--- src/rtl/rr_sel3.sv ---
// rtl/rr_sel3.sv - round-robin 3-source sequencer producing the 3:1 mux select and a registered output slot
module rr_sel3 #(
  parameter int WIDTH = 1
) (
  input  logic             clk,
  input  logic             rst,
  input  logic [2:0]       req,
  input  logic [WIDTH-1:0] d0,
  input  logic [WIDTH-1:0] d1,
  input  logic [WIDTH-1:0] d2,
  output logic [2:0]       grant,
  output logic [1:0]       sel,
  output logic [WIDTH-1:0] out,
  output logic             out_valid,
  input  logic             out_ready
);

  typedef enum logic {
    EMPTY = 1'b0,
    FULL  = 1'b1
  } state_t;

  state_t           state;
  logic [1:0]       last;
  logic [1:0]       win;
  logic [WIDTH-1:0] win_data;
  logic             slot_free;
  logic             load;

  // out_valid is a direct view of the registered slot state
  assign out_valid = (state == FULL);

  // slot can take a new item when empty or being drained this cycle
  assign slot_free = !out_valid || out_ready;

  // no grant may be issued while reset is held, whatever req shows
  assign load = slot_free && (req != 3'b000) && !rst;

  // pick the first requester in rotating order starting just after last
  always_comb begin
    win = 2'd0;
    case (last)
      2'd0: begin
        if (req[1])      win = 2'd1;
        else if (req[2]) win = 2'd2;
        else             win = 2'd0;
      end
      2'd1: begin
        if (req[2])      win = 2'd2;
        else if (req[0]) win = 2'd0;
        else             win = 2'd1;
      end
      default: begin
        if (req[0])      win = 2'd0;
        else if (req[1]) win = 2'd1;
        else             win = 2'd2;
      end
    endcase
  end

  // one-hot grant for the winner, only when an item is actually loaded
  always_comb begin
    grant = 3'b000;
    if (load) begin
      case (win)
        2'd0:    grant = 3'b001;
        2'd1:    grant = 3'b010;
        default: grant = 3'b100;
      endcase
    end
  end

  // data steering for the winner; kept off the grant path on purpose
  always_comb begin
    win_data = d0;
    case (win)
      2'd0:    win_data = d0;
      2'd1:    win_data = d1;
      default: win_data = d2;
    endcase
  end

  // slot state, captured data, select code and round-robin pointer
  always_ff @(posedge clk or posedge rst) begin
    if (rst) begin
      state <= EMPTY;
      out   <= '0;
      sel   <= 2'b00;
      last  <= 2'd2;
    end else begin
      case (state)
        EMPTY: begin
          if (load) begin
            state <= FULL;
            out   <= win_data;
            sel   <= win;
            last  <= win;
          end
        end
        default: begin
          if (load) begin
            state <= FULL;
            out   <= win_data;
            sel   <= win;
            last  <= win;
          end else if (out_ready) begin
            state <= EMPTY;
          end
        end
      endcase
    end
  end

endmodule
--- config.mk ---
export PLATFORM = ihp-sg13g2
export DESIGN_NAME = rr_sel3
export DESIGN_NICKNAME = d
export VERILOG_FILES = /design/src/rtl/rr_sel3.sv
export SDC_FILE = /design/constraint.sdc
export NUM_CORES = 1
export LEC_CHECK = 0
export ABC_AREA = 1
export ABC_CLOCK_PERIOD_IN_PS = 880
export BUFFER_PORTS_ARGS = -buffer_cell sg13g2_buf_2
export CAP_MARGIN = 20
export CELL_PAD_IN_SITES_DETAIL_PLACEMENT = 1
export CELL_PAD_IN_SITES_GLOBAL_PLACEMENT = 1
export CORE_AREA = 18 18 81 84
export CTS_CLUSTER_SIZE = 8
export DETAILED_ROUTE_END_ITERATION = 12
export DIE_AREA = 0 0 99 102
export PLACE_DENSITY_LB_ADDON = 0.08
export REMOVE_ABC_BUFFERS = 1
export SLEW_MARGIN = 20
export SYNTH_ARGS = -nofsm -noshare
export SYNTH_HDL_FRONTEND = slang
export SYNTH_SLANG_ARGS = --single-unit
export TNS_END_PERCENT = 5
--- constraint.sdc ---
create_clock -name clk -period 0.88 [get_ports clk]
set_input_delay 0.088 -clock clk [delete_from_list [all_inputs] [get_ports clk]]
set_output_delay 0.088 -clock clk [all_outputs]
set_load 0.01 [all_outputs]
Yosys cells after proc, flatten, opt, wreduce, memory -nomap -nowiden
Cells that the tools add are included.
- bits in registers: 6
- output and inout port bits: 7
- word-level logic and storage cells: 28
- equal/unequal tests: 2
- multiplexer cells: 14
- reduce and logical (&&, ||, !) cells: 8
- operators by type and width (cell ; count):
    2-bit 2-to-1 mux ; 5
    3-bit case mux with 2 select lines ; 1
    1-bit 2-to-1 mux ; 5
    2-bit by 1-bit equality test with 1-bit output, second input constant ; 2
    2-bit zero test ; 2
    2-bit case mux with 2 select lines ; 1
    3-bit 2-to-1 mux ; 1
    3-bit nonzero test ; 1
    1-bit logical AND ; 2
    1-bit zero test ; 2
    1-bit case mux with 2 select lines ; 1
    1-bit logical OR ; 1

Depth between registers and ports, before layout
Gate-level depths: netlist (run 1).
- word-level depth: 6
- mapped depth: 7
- depth with buffers taken out: 7

Worst setup path after synthesis (run 1)
No wires, ideal clock.
- path kind: reg-to-reg
- start: register state (netlist: out_valid)
- end: register out
- library setup time: 0.125 ns
- arrival time: 0.586 ns
- path slack: 0.169 ns
- cell stages (with the launch flop): 7
- buffers on the path: 1
- cells stage by stage: dfrbpq_1 -> nand2b_1 -> nand3_1 -> buf_4 -> nand2_2 -> nor2b_2 -> nand3_1
- longest elaborated chain between the ends: 4
- ends and longest elaborated chain (item ; RTL line ; text):
    start: declaration ; 23 ; state_t state;
    start signal: assignment ; 86 ; state <= EMPTY;
    start signal: assignment ; 94 ; state <= FULL;
    start signal: assignment ; 102 ; state <= FULL;
    1-bit zero test ; 34 ; assign slot_free = !out_valid || out_ready;
    1-bit logical OR ; 34 ;
    1-bit logical AND (2 in series) ; 37 ; assign load = slot_free && (req != 3'b000) && !rst;
    end signal: assignment ; 95 ; out <= win_data;
    end signal: assignment ; 103 ; out <= win_data;
    end: declaration ; 13 ; output logic [WIDTH-1:0] out,
Every way passes these cells.
A chain may end at the register's enable or synchronous reset.

Worst setup path in the final report (run 1)
- start: register state (netlist: out_valid)
- end: output grant[1]
- longest elaborated chain between the ends: 5
- ends and longest elaborated chain (item ; RTL line ; text):
    1-bit zero test ; 34 ;
    1-bit logical OR ; 34 ;
    1-bit logical AND (2 in series) ; 37 ;
    3-bit 2-to-1 mux ; 64 ; if (load) begin
    end: declaration ; 11 ; output logic [2:0] grant,
Every way passes these cells.

==> impl_results.md, run 1 <==
* WL final at 1743 um
* CP top delay family: buffers and inverters
* Most common cell after layout, fill and taps aside: buf_2
* Initial DRC Count at 37
* CTS Hold Buffers Added at 0
* Total grt overflow at 0
* Clk sink count at 5
* Root buffer cell: buf_2
* Setup crit end kind: output pin
* Worst EP arrival at 0.80 ns
* Worst Tran Pin Value at roughly 0.16 ns
* H-tree lvl count at 1
* Most frequent cells in the layout: buf_2 (19), buf_1 (15), nand2_2 (8)
* Post-DP HPWL at 1287 um
* Initial core utilization at ~16%
* Clock skew at 0.002850 ns
* Synth-to-layout area growth at 51.80%
* CP Data Required Time at around 0.79 ns
* Critical-path cell list: nand2b_1, nand3_1, buf_8, inv_4, nand2_2, inv_2, buf_2
* DRC errors left at 0
* Fillers at ~320
* Synthesized area at 655.0 um2
* Inst Count DP at 68
* Final non-filler cell total at 87
* First-pass GRT wire length at 2548 um
* DRT Pass-1 Iters at 3
* DR vias at between 300 and 400
* Power density over cell area at between 800 and 900 nW/um2
* Fin crit period at between 0.8 and 0.9 ns
* Period utilisation layout at 100.7%
* Register area share after synthesis at 37.40%
* RePlAce Congestion at 0.4727
* Clock Latency Late Sink at 0.14 ns
* Max-fanout violation count at 0
* Max Cap Viol at 0
* Failing checks: setup timing
* Netlist cell types at 18
* Register area at 248.6 um2
* Pins Over Slew Limit at 0
* Area occupied by multi-input gates at 357.4 um2
* Final hold vios at 0
* CP max FO at 6
* Die extent in y at 102 um
* Tap cells at 0
* YS warnings at 1
* Ys flop type: dfrbpq_1
* Static Leak at 183.7 nW
* Largest net degree at the start of global routing at 7
* WL/cell at 20.03 um
* Diodes inserted at 0
* Initial antenna violation count at 0
* Mapped Cells at 53
* All-layer global routing usage at 2.451%
* Slew headroom at between 90% and 100%
* Rows at 17
* FMAX at 1129 MHz
* Mean Syn Cell Area at about 12 um2
* Total power at 0.8473 mW
* RSZ-0062 raised after global routing: true
* Die area at between 10000 and 15000 um2
* Core area at 4010 um2
* TritonCTS buffer count at 3
* Crit path launch type: flop
* Peak VDD IR at between 6000 and 7000 uV
* Placed cell area at 800.2 um2
* Fin Hold WS at 0.1552 ns
* # IOs at 16
* Status: finished, violations left
* Final Instance Area at 994.3 um2
* Min setup slack post-route at -0.005762 ns
* Worst Hold Class: input port to flop
* Post-route ant nets at 0
* CP Buf/Inv Count at 4
* CP Class: flop to output pin
* Die Span X at ~99 um
* Port Buffer Count at 15
* Critical path's largest stage delay at 0.18 ns
* Clk slew on worst S/H paths at 0.04 ns
* Yosys reg bits at 5
* Setup Viol. Count Final at 2
* Share of layout cells above drive strength 1 at roughly half
* Critical-path top delay cell: dfrbpq_1
* Avg Vias per Cell at 4.448
* Nets at 97
* CTS tree: built
* Clk buf depth at 2
* Vias in the first global route at between 400 and 500
* Final Util at 24.80%
final cells by class:
class	instances	share of cell area, %
clock buffers	3	2.737
clock inverters	1	0.5474
multi-input cells	36	35.95
flip-flops and latches	5	25.00
repair buffers	32	27.92
inverters	10	7.847
report_power, final:
part | switching (mW) | total, mW | internal (mW)
clock network | 0.0584 | 0.129 | 0.0702
logic | 0.161 | 0.306 | 0.146
registers | 0.0304 | 0.412 | 0.382
Yosys cell counts, types with 2 or more instances:
library cell	instances	share of area, %
nand2_1	13	14
inv_1	6	5.0
dfrbpq_1	5	37
nand3_1	4	5.5
nor2_2	4	6.6
inv_2	3	3.3
nor2_1	3	3.3
a21oi_1	2	2.8
nand2_2	2	3.3
nor3_1	2	2.8
o21ai_1	2	2.8
worst reg2reg max path, stage delays in order, from the launching register on:
cell	delay, ns
dfrbpq_1	0.18
nand2b_1	0.07
buf_1	0.08
buf_1	0.07
buf_1	0.07
buf_1	0.07
buf_1	0.06
buf_1	0.06
buf_1	0.06
nand2_1	0.03
through the flow:
stage / setup TNS [ns] / worst slack, ns
final: -0.01152 / -0.005762
after global routing: -0.3441 / -0.07169
after CTS: -0.02938 / -0.02938
after detailed placement: 0 / 0.07041
after global placement: 0 / 0.05424
after floorplan: -0.02163 / -0.02163
timing repair:
action	4_1_cts	5_1_grt
pin swaps	5	4
gates resized for setup	14	2
endpoints found under the hold margin	0	0
endpoints found under the setup margin	3	5
setup buffers	7	8
registers in the layout, indices dropped and copies added (netlist names):
register   cells
sel            2
out            1
out_valid      1
last           1
cells by family (layout without fill, tap and decap cells):
logic type | Yosys count | in the layout | synth area share, %
simple gates | 31 | 31 | 41.83
buf+inv | 12 | 46 | 13.30
compound gates | 5 | 5 | 7.479
flops | 5 | 5 | 37.40
metal layers:
| layer | wire [um] | global-route usage (%) | vias to the layer above |
|---|---|---|---|
| Metal5 | 0 | 0 | - |
| Metal1 | - | - | 234 |
| Metal3 | 728 | 3.865 | 0 |
| Metal2 | 1014 | 6.159 | 153 |
| Metal4 | 0 | 0 | 0 |
worst paths after layout:
path | start | endpoint | slack, ns | depth (start not counted)
setup / recovery | out_valid$_DFF_PP0_ | grant[1] | -0.006 | 7
hold / removal | d0 | out$_DFFE_PP0P_ | 0.16 | 3
setup reg to reg | out_valid$_DFF_PP0_ | out_valid$_DFF_PP0_ | -0.006 | 9
hold reg to reg | sel[1]$_DFFE_PP0P_ | sel[1]$_DFFE_PP0P_ | 0.31 | 1
max in group asynchronous | rst | sel[0]$_DFFE_PP0P_ | 0.52 | 3
min in group asynchronous | rst | last[1]$_DFFE_PP1P_ | 0.33 | 3
No activity file was read; power rests on OpenSTA's default activity.
==> run 2: changes to the inputs <==
--- a/config.mk
+++ b/config.mk
@@ -16,7 +16,6 @@
 export DETAILED_ROUTE_END_ITERATION = 12
 export DIE_AREA = 0 0 99 102
 export PLACE_DENSITY_LB_ADDON = 0.08
-export REMOVE_ABC_BUFFERS = 1
 export SLEW_MARGIN = 20
 export SYNTH_ARGS = -nofsm -noshare
 export SYNTH_HDL_FRONTEND = slang
==> run 2 against run 1 <==
  * The run still ends with setup timing unresolved
  * Utilization down 1.1 points
  * Sequential power barely moved
  * Combinational power barely moved
  * Worst setup slack got worse by 0.014 ns
  * Highest routed layer is now Metal4
==> impl_results.md, run 2 (same netlist as run 1, synthesis figures left out) <==
* Status: finished, violations left
* Failing checks: setup timing
* Vias in the first global route at 456 (+3.9%)
* Fin crit period at 0.8996 ns (+0.01384 ns)
* Worst Hold Path EP: out_valid$_DFF_PP0_
* RSZ-0062 raised after global routing: true
* Pins Over Slew Limit at 0 (unchanged)
* CP Buf/Inv Count at 3 (-1)
* Worst Hold Path Cells at 3 (unchanged)
* Clk buf depth at 2 (unchanged)
* Clock Latency Late Sink at 0.15 ns (about the same)
* Setup crit end kind: output pin
* Final hold vios at 0 (unchanged)
* Initial antenna violation count at 0 (unchanged)
* CP max FO at 3 (-3)
* Rows at 17 (unchanged)
* Critical path's most frequent cell: nand2_2
* Peak VDD IR at 11440 uV (+76%)
* Worst R2R Start: out_valid$_DFF_PP0_
* First-pass GRT wire length at 2786 um (+9.3%)
* CP Data Required Time at 0.79 ns (about the same)
* Fin Hold WS at 0.1434 ns (-0.01190 ns)
* Most flops, register: sel
* Critical-path cell list: inv_2, nand2_2, nand2_2, nand2_2, nor2_2, nand2_2, inv_1, buf_2
* Setup Viol. Count Final at 1 (-1)
* Die area at 10100 um2 (unchanged)
* WL final at 1743 um (unchanged)
* Critical-path top delay cell: dfrbpq_2
* RePlAce Congestion at 0.4780 (+1.1%)
* Diodes inserted at 0 (unchanged)
* Clock skew at 0.001276 ns (-0.001574 ns)
* Setup TNS at -0.01960 ns (-0.008075 ns)
* Max reg flops at 2 (unchanged)
* Crit path launch type: flop
* Worst Hold Class: input port to flop
* CTS tree: built
* CP Class: flop to output pin
* DR vias at 406 (+4.9%)
* Most common cell after layout, fill and taps aside: buf_2
* Die Span X at 99 um (unchanged)
* Max Cap Viol at 0 (unchanged)
* CP top delay family: simple AND/OR/NAND/NOR gates
* Tap cells at 0 (unchanged)
* Worst slack, placed at 0.05515 ns (-0.01526 ns)
* Min setup slack post-route at -0.01960 ns (-0.01384 ns)
* Root buffer cell: buf_2
* WL/cell at 21.79 um (+8.8%)
* Core area at 4010 um2 (unchanged)
* Hold path start: out_ready
* Initial core utilization at 16.33% (unchanged)
* Total grt overflow at 0 (unchanged)
* Share of layout cells above drive strength 1 at 57.50% (+5.8 points)
* Worst EP arrival at 0.81 ns (about the same)
* Power density over cell area at 896.7 nW/um2 (+5.2%)
* Post-DP HPWL at 1316 um (+2.3%)
* Nets at 90 (-7.2%)
* Worst r2r path cells at 7 (-2)
* Worst Tran Pin Value at 0.1655 ns (+0.004353 ns)
* Largest net degree at the start of global routing at 7 (unchanged)
* Initial DRC Count at 19 (-49%)
* Total power at 0.8509 mW (+0.43%)
* Worst r2r dst: out$_DFFE_PP0P_
* Synth-to-layout area growth at 44.88%
* Port Buffer Count at 15 (unchanged)
* Most frequent cells in the layout: buf_2 (19), nand2_2 (8), buf_1 (8)
* FMAX at 1112 MHz (-1.5%)
* CTS Hold Buffers Added at 0 (unchanged)
* Post-route ant nets at 0 (unchanged)
* DRT Pass-1 Iters at 3 (unchanged)
* Static Leak at 188.0 nW (+2.4%)
* # IOs at 16 (unchanged)
* Final Util at 23.67% (-1.1 points)
* TritonCTS buffer count at 3 (unchanged)
* DRC errors left at 0 (unchanged)
* Reg2reg setup slack at 0.02 ns (+0.03 ns)
* Critical path's largest stage delay at 0.19 ns (about the same)
* Clk slew on worst S/H paths at 0.04 ns (about the same)
* Avg Vias per Cell at 5.075 (+14%)
* Slew headroom at 93.40% (-0.17 points)
* H-tree lvl count at 1 (unchanged)
* Clk sink count at 5 (unchanged)
* Syn Nets at between 60 and 70
* All-layer global routing usage at 2.670% (+0.22 points)
* Die extent in y at 102 um (unchanged)
* Period utilisation layout at 102.2% (+1.6 points)
* Max-fanout violation count at 0 (unchanged)
-- run 2: how the worst max path moves through the flow --
stage | from | endpoint | slack (ns) | cells past startpoint
floorplan | out_valid$_DFF_PP0_ | out$_DFFE_PP0P_ | 0.17 | 6
global route | last[1]$_DFFE_PP1P_ | grant[0] | -0.1 | 6
global placement | last[1]$_DFFE_PP1P_ | grant[0] | 0.03 | 7
CTS | last[1]$_DFFE_PP1P_ | grant[1] | -0.04 | 7
finish | sel[0]$_DFFE_PP0P_ | grant[1] | -0.02 | 8
detailed placement | req[1] | grant[0] | 0.06 | 7
-- run 2: layer usage --
layer	vias to the layer above	GRT usage (%)	wire length [um]
Metal1	220	-	-
Metal2	184	6.582	957
Metal3	2	4.311	782
Metal4	0	0	3
Metal5	-	0	0
-- run 2: per-stage QoR --
step / area, um2 / cells
6_report: 948.9 / 80
5_1_grt: 948.9 / 80
4_1_cts: 901.8 / 77
3_5_place_dp: 800.2 / 68
3_3_place_gp: 800.2 / 68
2_1_floorplan: 655.0 / 53
-- run 2: cell type report --
class	count	area [um2]
repair buffers	25	226.8
multi-input cells	36	368.3
inverters	10	72.58
flip-flops and latches	5	248.6
clock buffers	3	27.22
fillers	320	3061
clock inverters	1	5.443
-- run 2: power by group --
| group | internal (mW) | switching (mW) |
|---|---|---|
| Clock | 0.0704 | 0.0664 |
| Combinational | 0.141 | 0.164 |
| Sequential | 0.381 | 0.0279 |
| Total | 0.592 | 0.258 |
-- run 2: worst register-to-register path, stage by stage, from the launching register on --
cell	delay, ns
dfrbpq_1	0.18
nand2b_1	0.05
nand3_1	0.12
buf_8	0.12
buf_2	0.09
nand2_2	0.03
nor2b_2	0.09
nand3_1	0.07
-- run 2: repair_timing --
item,in CTS,in global routing
endpoints found under the setup margin,3,4
pin swaps,4,10
resized for setup,10,6
setup buffers,5,3
==> run 3: changes to the inputs <==
--- a/config.mk
+++ b/config.mk
@@ -16,6 +16,7 @@
 export DETAILED_ROUTE_END_ITERATION = 12
 export DIE_AREA = 0 0 99 102
 export PLACE_DENSITY_LB_ADDON = 0.08
+export SETUP_SLACK_MARGIN = 0.05
 export SLEW_MARGIN = 20
 export SYNTH_ARGS = -nofsm -noshare
 export SYNTH_HDL_FRONTEND = slang
==> constraint.sdc (replaced) <==
create_clock -name clk -period 0.88 [get_ports clk]
set_input_delay 0.088 -clock clk [delete_from_list [all_inputs] [get_ports clk]]
set_output_delay 0.088 -clock clk [all_outputs]
set_load 0.1 [all_outputs]
==> run 3 against run 2 <==
  * The run still ends with setup timing unresolved
  * Cell area increased by 12%
  * Sequential power about the same
  * Die area stayed put
  * Sequential share of layout area decreased by 2.6 points
  * Final cell count up 1.3%
  * Via count down 8.1%
  * Clock-buffer cell count is the same
  * Largest power group is now combinational logic
  * Utilization increased by 2.8 points
  * Combinational power rose by 85%
==> impl_results.md, run 3 (same netlist as run 1, synthesis figures left out) <==
* Tap cells at 0 (unchanged)
* Metal3 routed WL at 646 um (-17%)
* Worst Hold Path Cells at 3 (unchanged)
* Static Leak at 182.8 nW (-2.8%)
* # IOs at 16 (unchanged)
* Fin crit period at 0.9700 ns (+0.07037 ns)
* CP top delay family: simple AND/OR/NAND/NOR gates
* CP Data Required Time at 0.79 ns (about the same)
* Setup crit end kind: output pin
* Sw Pwr at 0.4526 mW (+75%)
* Setup Viol. Count Final at 4 (+3)
* Clk sink count at 5 (unchanged)
* Clock share of power at 11.6% (-4.5 points)
* Die area at 10100 um2 (unchanged)
* Sw frac at 41.04% (+11 points)
* CP Buf/Inv Count at 2 (-1)
* Hold path start: out_ready
* H-tree lvl count at 1 (unchanged)
* Crit path launch type: flop
* Clock skew at 0.004473 ns (+0.003197 ns)
* Vias in the first global route at 442 (-3.1%)
* Reg2reg setup slack at 0 ns (-0.02 ns)
* Avg Vias per Cell at 4.605 (-9.3%)
* Critical-path cell list: nand2b_1, nand3_1, buf_8, nor3_2, buf_16
* Comb pwr share at 51.2% (+15 points)
* Worst Hold Path EP: out_valid$_DFF_PP0_
* CTS Hold Buffers Added at 0 (unchanged)
* Worst Hold Class: input port to flop
* WL final at 1554 um (-11%)
* Min setup slack post-route at -0.08996 ns (-0.07037 ns)
* Max Cap Viol at 0 (unchanged)
* Seq pwr share at 37.3% (-11 points)
* Status: finished, violations left
* First-pass GRT wire length at 2520 um (-9.5%)
* Initial antenna violation count at 0 (unchanged)
* Pins Over Slew Limit at 0 (unchanged)
* RePlAce Congestion at 0.4558 (-4.6%)
* Final non-filler cell total at 81 (+1.3%)
* Final Util at 26.43% (+2.8 points)
* DR WL Metal4 at 7 um (+130%)
* Die Span X at 99 um (unchanged)
* Slew headroom at 91.40% (-2.0 points)
* TritonCTS buffer count at 3 (unchanged)
* CP max FO at 8 (+5)
* Most frequent cells in the layout: buf_2 (15), buf_1 (10), nand2_2 (8)
* FMAX at 1031 MHz (-7.3%)
* Setup TNS at -0.1865 ns (-0.1669 ns)
* DR vias at 373 (-8.1%)
* Worst EP arrival at 0.88 ns (+0.07 ns)
* Clock Latency Late Sink at 0.14 ns (about the same)
* WL/cell at 19.19 um (-12%)
* Peak VDD IR at 11800 uV (+3.1%)
* Diodes inserted at 0 (unchanged)
* Critical path's largest stage delay at 0.18 ns (about the same)
* Nets at 91 (+1.1%)
* DRC errors left at 0 (unchanged)
* Most common cell after layout, fill and taps aside: buf_2
* Worst r2r dst: out$_DFFE_PP0P_
* Syn Nets at 62 (unchanged)
* Post-DP HPWL at 1343 um (+2.0%)
* Worst R2R Start: last[1]$_DFFE_PP1P_
* Worst r2r path cells at 8 (+1)
* Core area at 4010 um2 (unchanged)
* CP Class: flop to output pin
* Worst Tran Pin Value at 0.2157 ns (+0.05020 ns)
* Fillers at 323 (+0.94%)
* Post-route ant nets at 0 (unchanged)
* RSZ-0062 raised after global routing: true
* Period utilisation layout at 110.2% (+8.0 points)
* Initial DRC Count at 11 (-8)
* Critical-path top delay cell: dfrbpq_2
* Die extent in y at 102 um (unchanged)
* Share of layout cells above drive strength 1 at 56.79% (-0.71 points)
* Rows at 17 (unchanged)
* Total grt overflow at 0 (unchanged)
* Power Internal at 0.6502 mW (+9.7%)
* Failing checks: setup timing
* Max-fanout violation count at 0 (unchanged)
* Max reg flops at 2 (unchanged)
* Initial core utilization at 16.33% (unchanged)
* Root buffer cell: buf_2
* DRT Pass-1 Iters at 2 (-1)
* All-layer global routing usage at 2.378% (-0.29 points)
* Worst slack, placed at 0.006807 ns (-0.04835 ns)
* Power density over cell area at 1041 nW/um2 (+16%)
* Metal2 Routed Length at 899 um (-6.1%)
* Total power at 1.103 mW (+30%)
* CTS tree: built
* Clk slew on worst S/H paths at 0.03 ns (about the same)
* Port Buffer Count at 15 (unchanged)
* Most flops, register: sel
* Synth-to-layout area growth at 61.77%
* Final hold vios at 0 (unchanged)
* Top sig layer: Metal4
* Inst Count DP at 75 (+10%)
* Largest net degree at the start of global routing at 9 (+2)
* Clk buf depth at 2 (unchanged)
run 3: layout make-up:
cell class / count / area [um2] / area share, %
sequential: 5 / 250.4 / 23.63
clock buffer: 3 / 27.22 / 2.568
inverter: 10 / 70.76 / 6.678
clock inverter: 1 / 5.443 / 0.5137
multi-input combinational: 36 / 364.7 / 34.42
timing repair buffer: 26 / 341.1 / 32.19
run 3: stage by stage:
| stage | area (um2) | hold slack (ns) |
|---|---|---|
| floorplan | 664.1 | 0.2190 |
| global placement | 968.9 | 0.3091 |
| detailed placement | 968.9 | 0.3048 |
| CTS | 1051 | 0.1551 |
| global route | 1060 | 0.1714 |
| finish | 1060 | 0.1558 |
run 3: timing repair:
action / 4_1_cts / 5_1_grt
setup buffers: 2 / 0
pin swaps: 3 / 4
resized for setup: 11 / 2
setup endpoints to repair: 5 / 7
run 3: worst max-delay path by stage:
stage,from,slack [ns],to,depth (start not counted)
final,out_valid$_DFF_PP0_,-0.09,grant[0],5
after global routing,out_valid$_DFF_PP0_,-0.15,grant[0],5
after CTS,sel[0]$_DFFE_PP0P_,-0.10,grant[0],6
after detailed placement,last[1]$_DFFE_PP1P_,0.007,grant[1],7
after global placement,req[1],-0.005,grant[0],7
after floorplan,out_valid$_DFF_PP0_,-0.31,sel[1]$_DFFE_PP0P_,5
run 3: power groups by stage:
stage,clock (mW),combinational [mW],sequential (mW)
final,0.127,0.564,0.411
after global routing,0.141,0.606,0.418
after CTS,0.132,0.571,0.410
after detailed placement,0,0.538,0.407
after global placement,0,0.543,0.408
after floorplan,0,0.250,0.507
run 3: tightest hold or removal path: cells and delay by family:
kind / cells / cell delay (ns)
buf+inv: 1 / 0.05
simple gates: 2 / 0.12
run 3: routing by layer:
| metal | vias to the layer above | GRT usage, % |
|---|---|---|
| Metal3 | 2 | 3.753 |
| Metal5 | - | 0 |
| Metal2 | 150 | 5.971 |
| Metal1 | 221 | - |
| Metal4 | 0 | 0 |
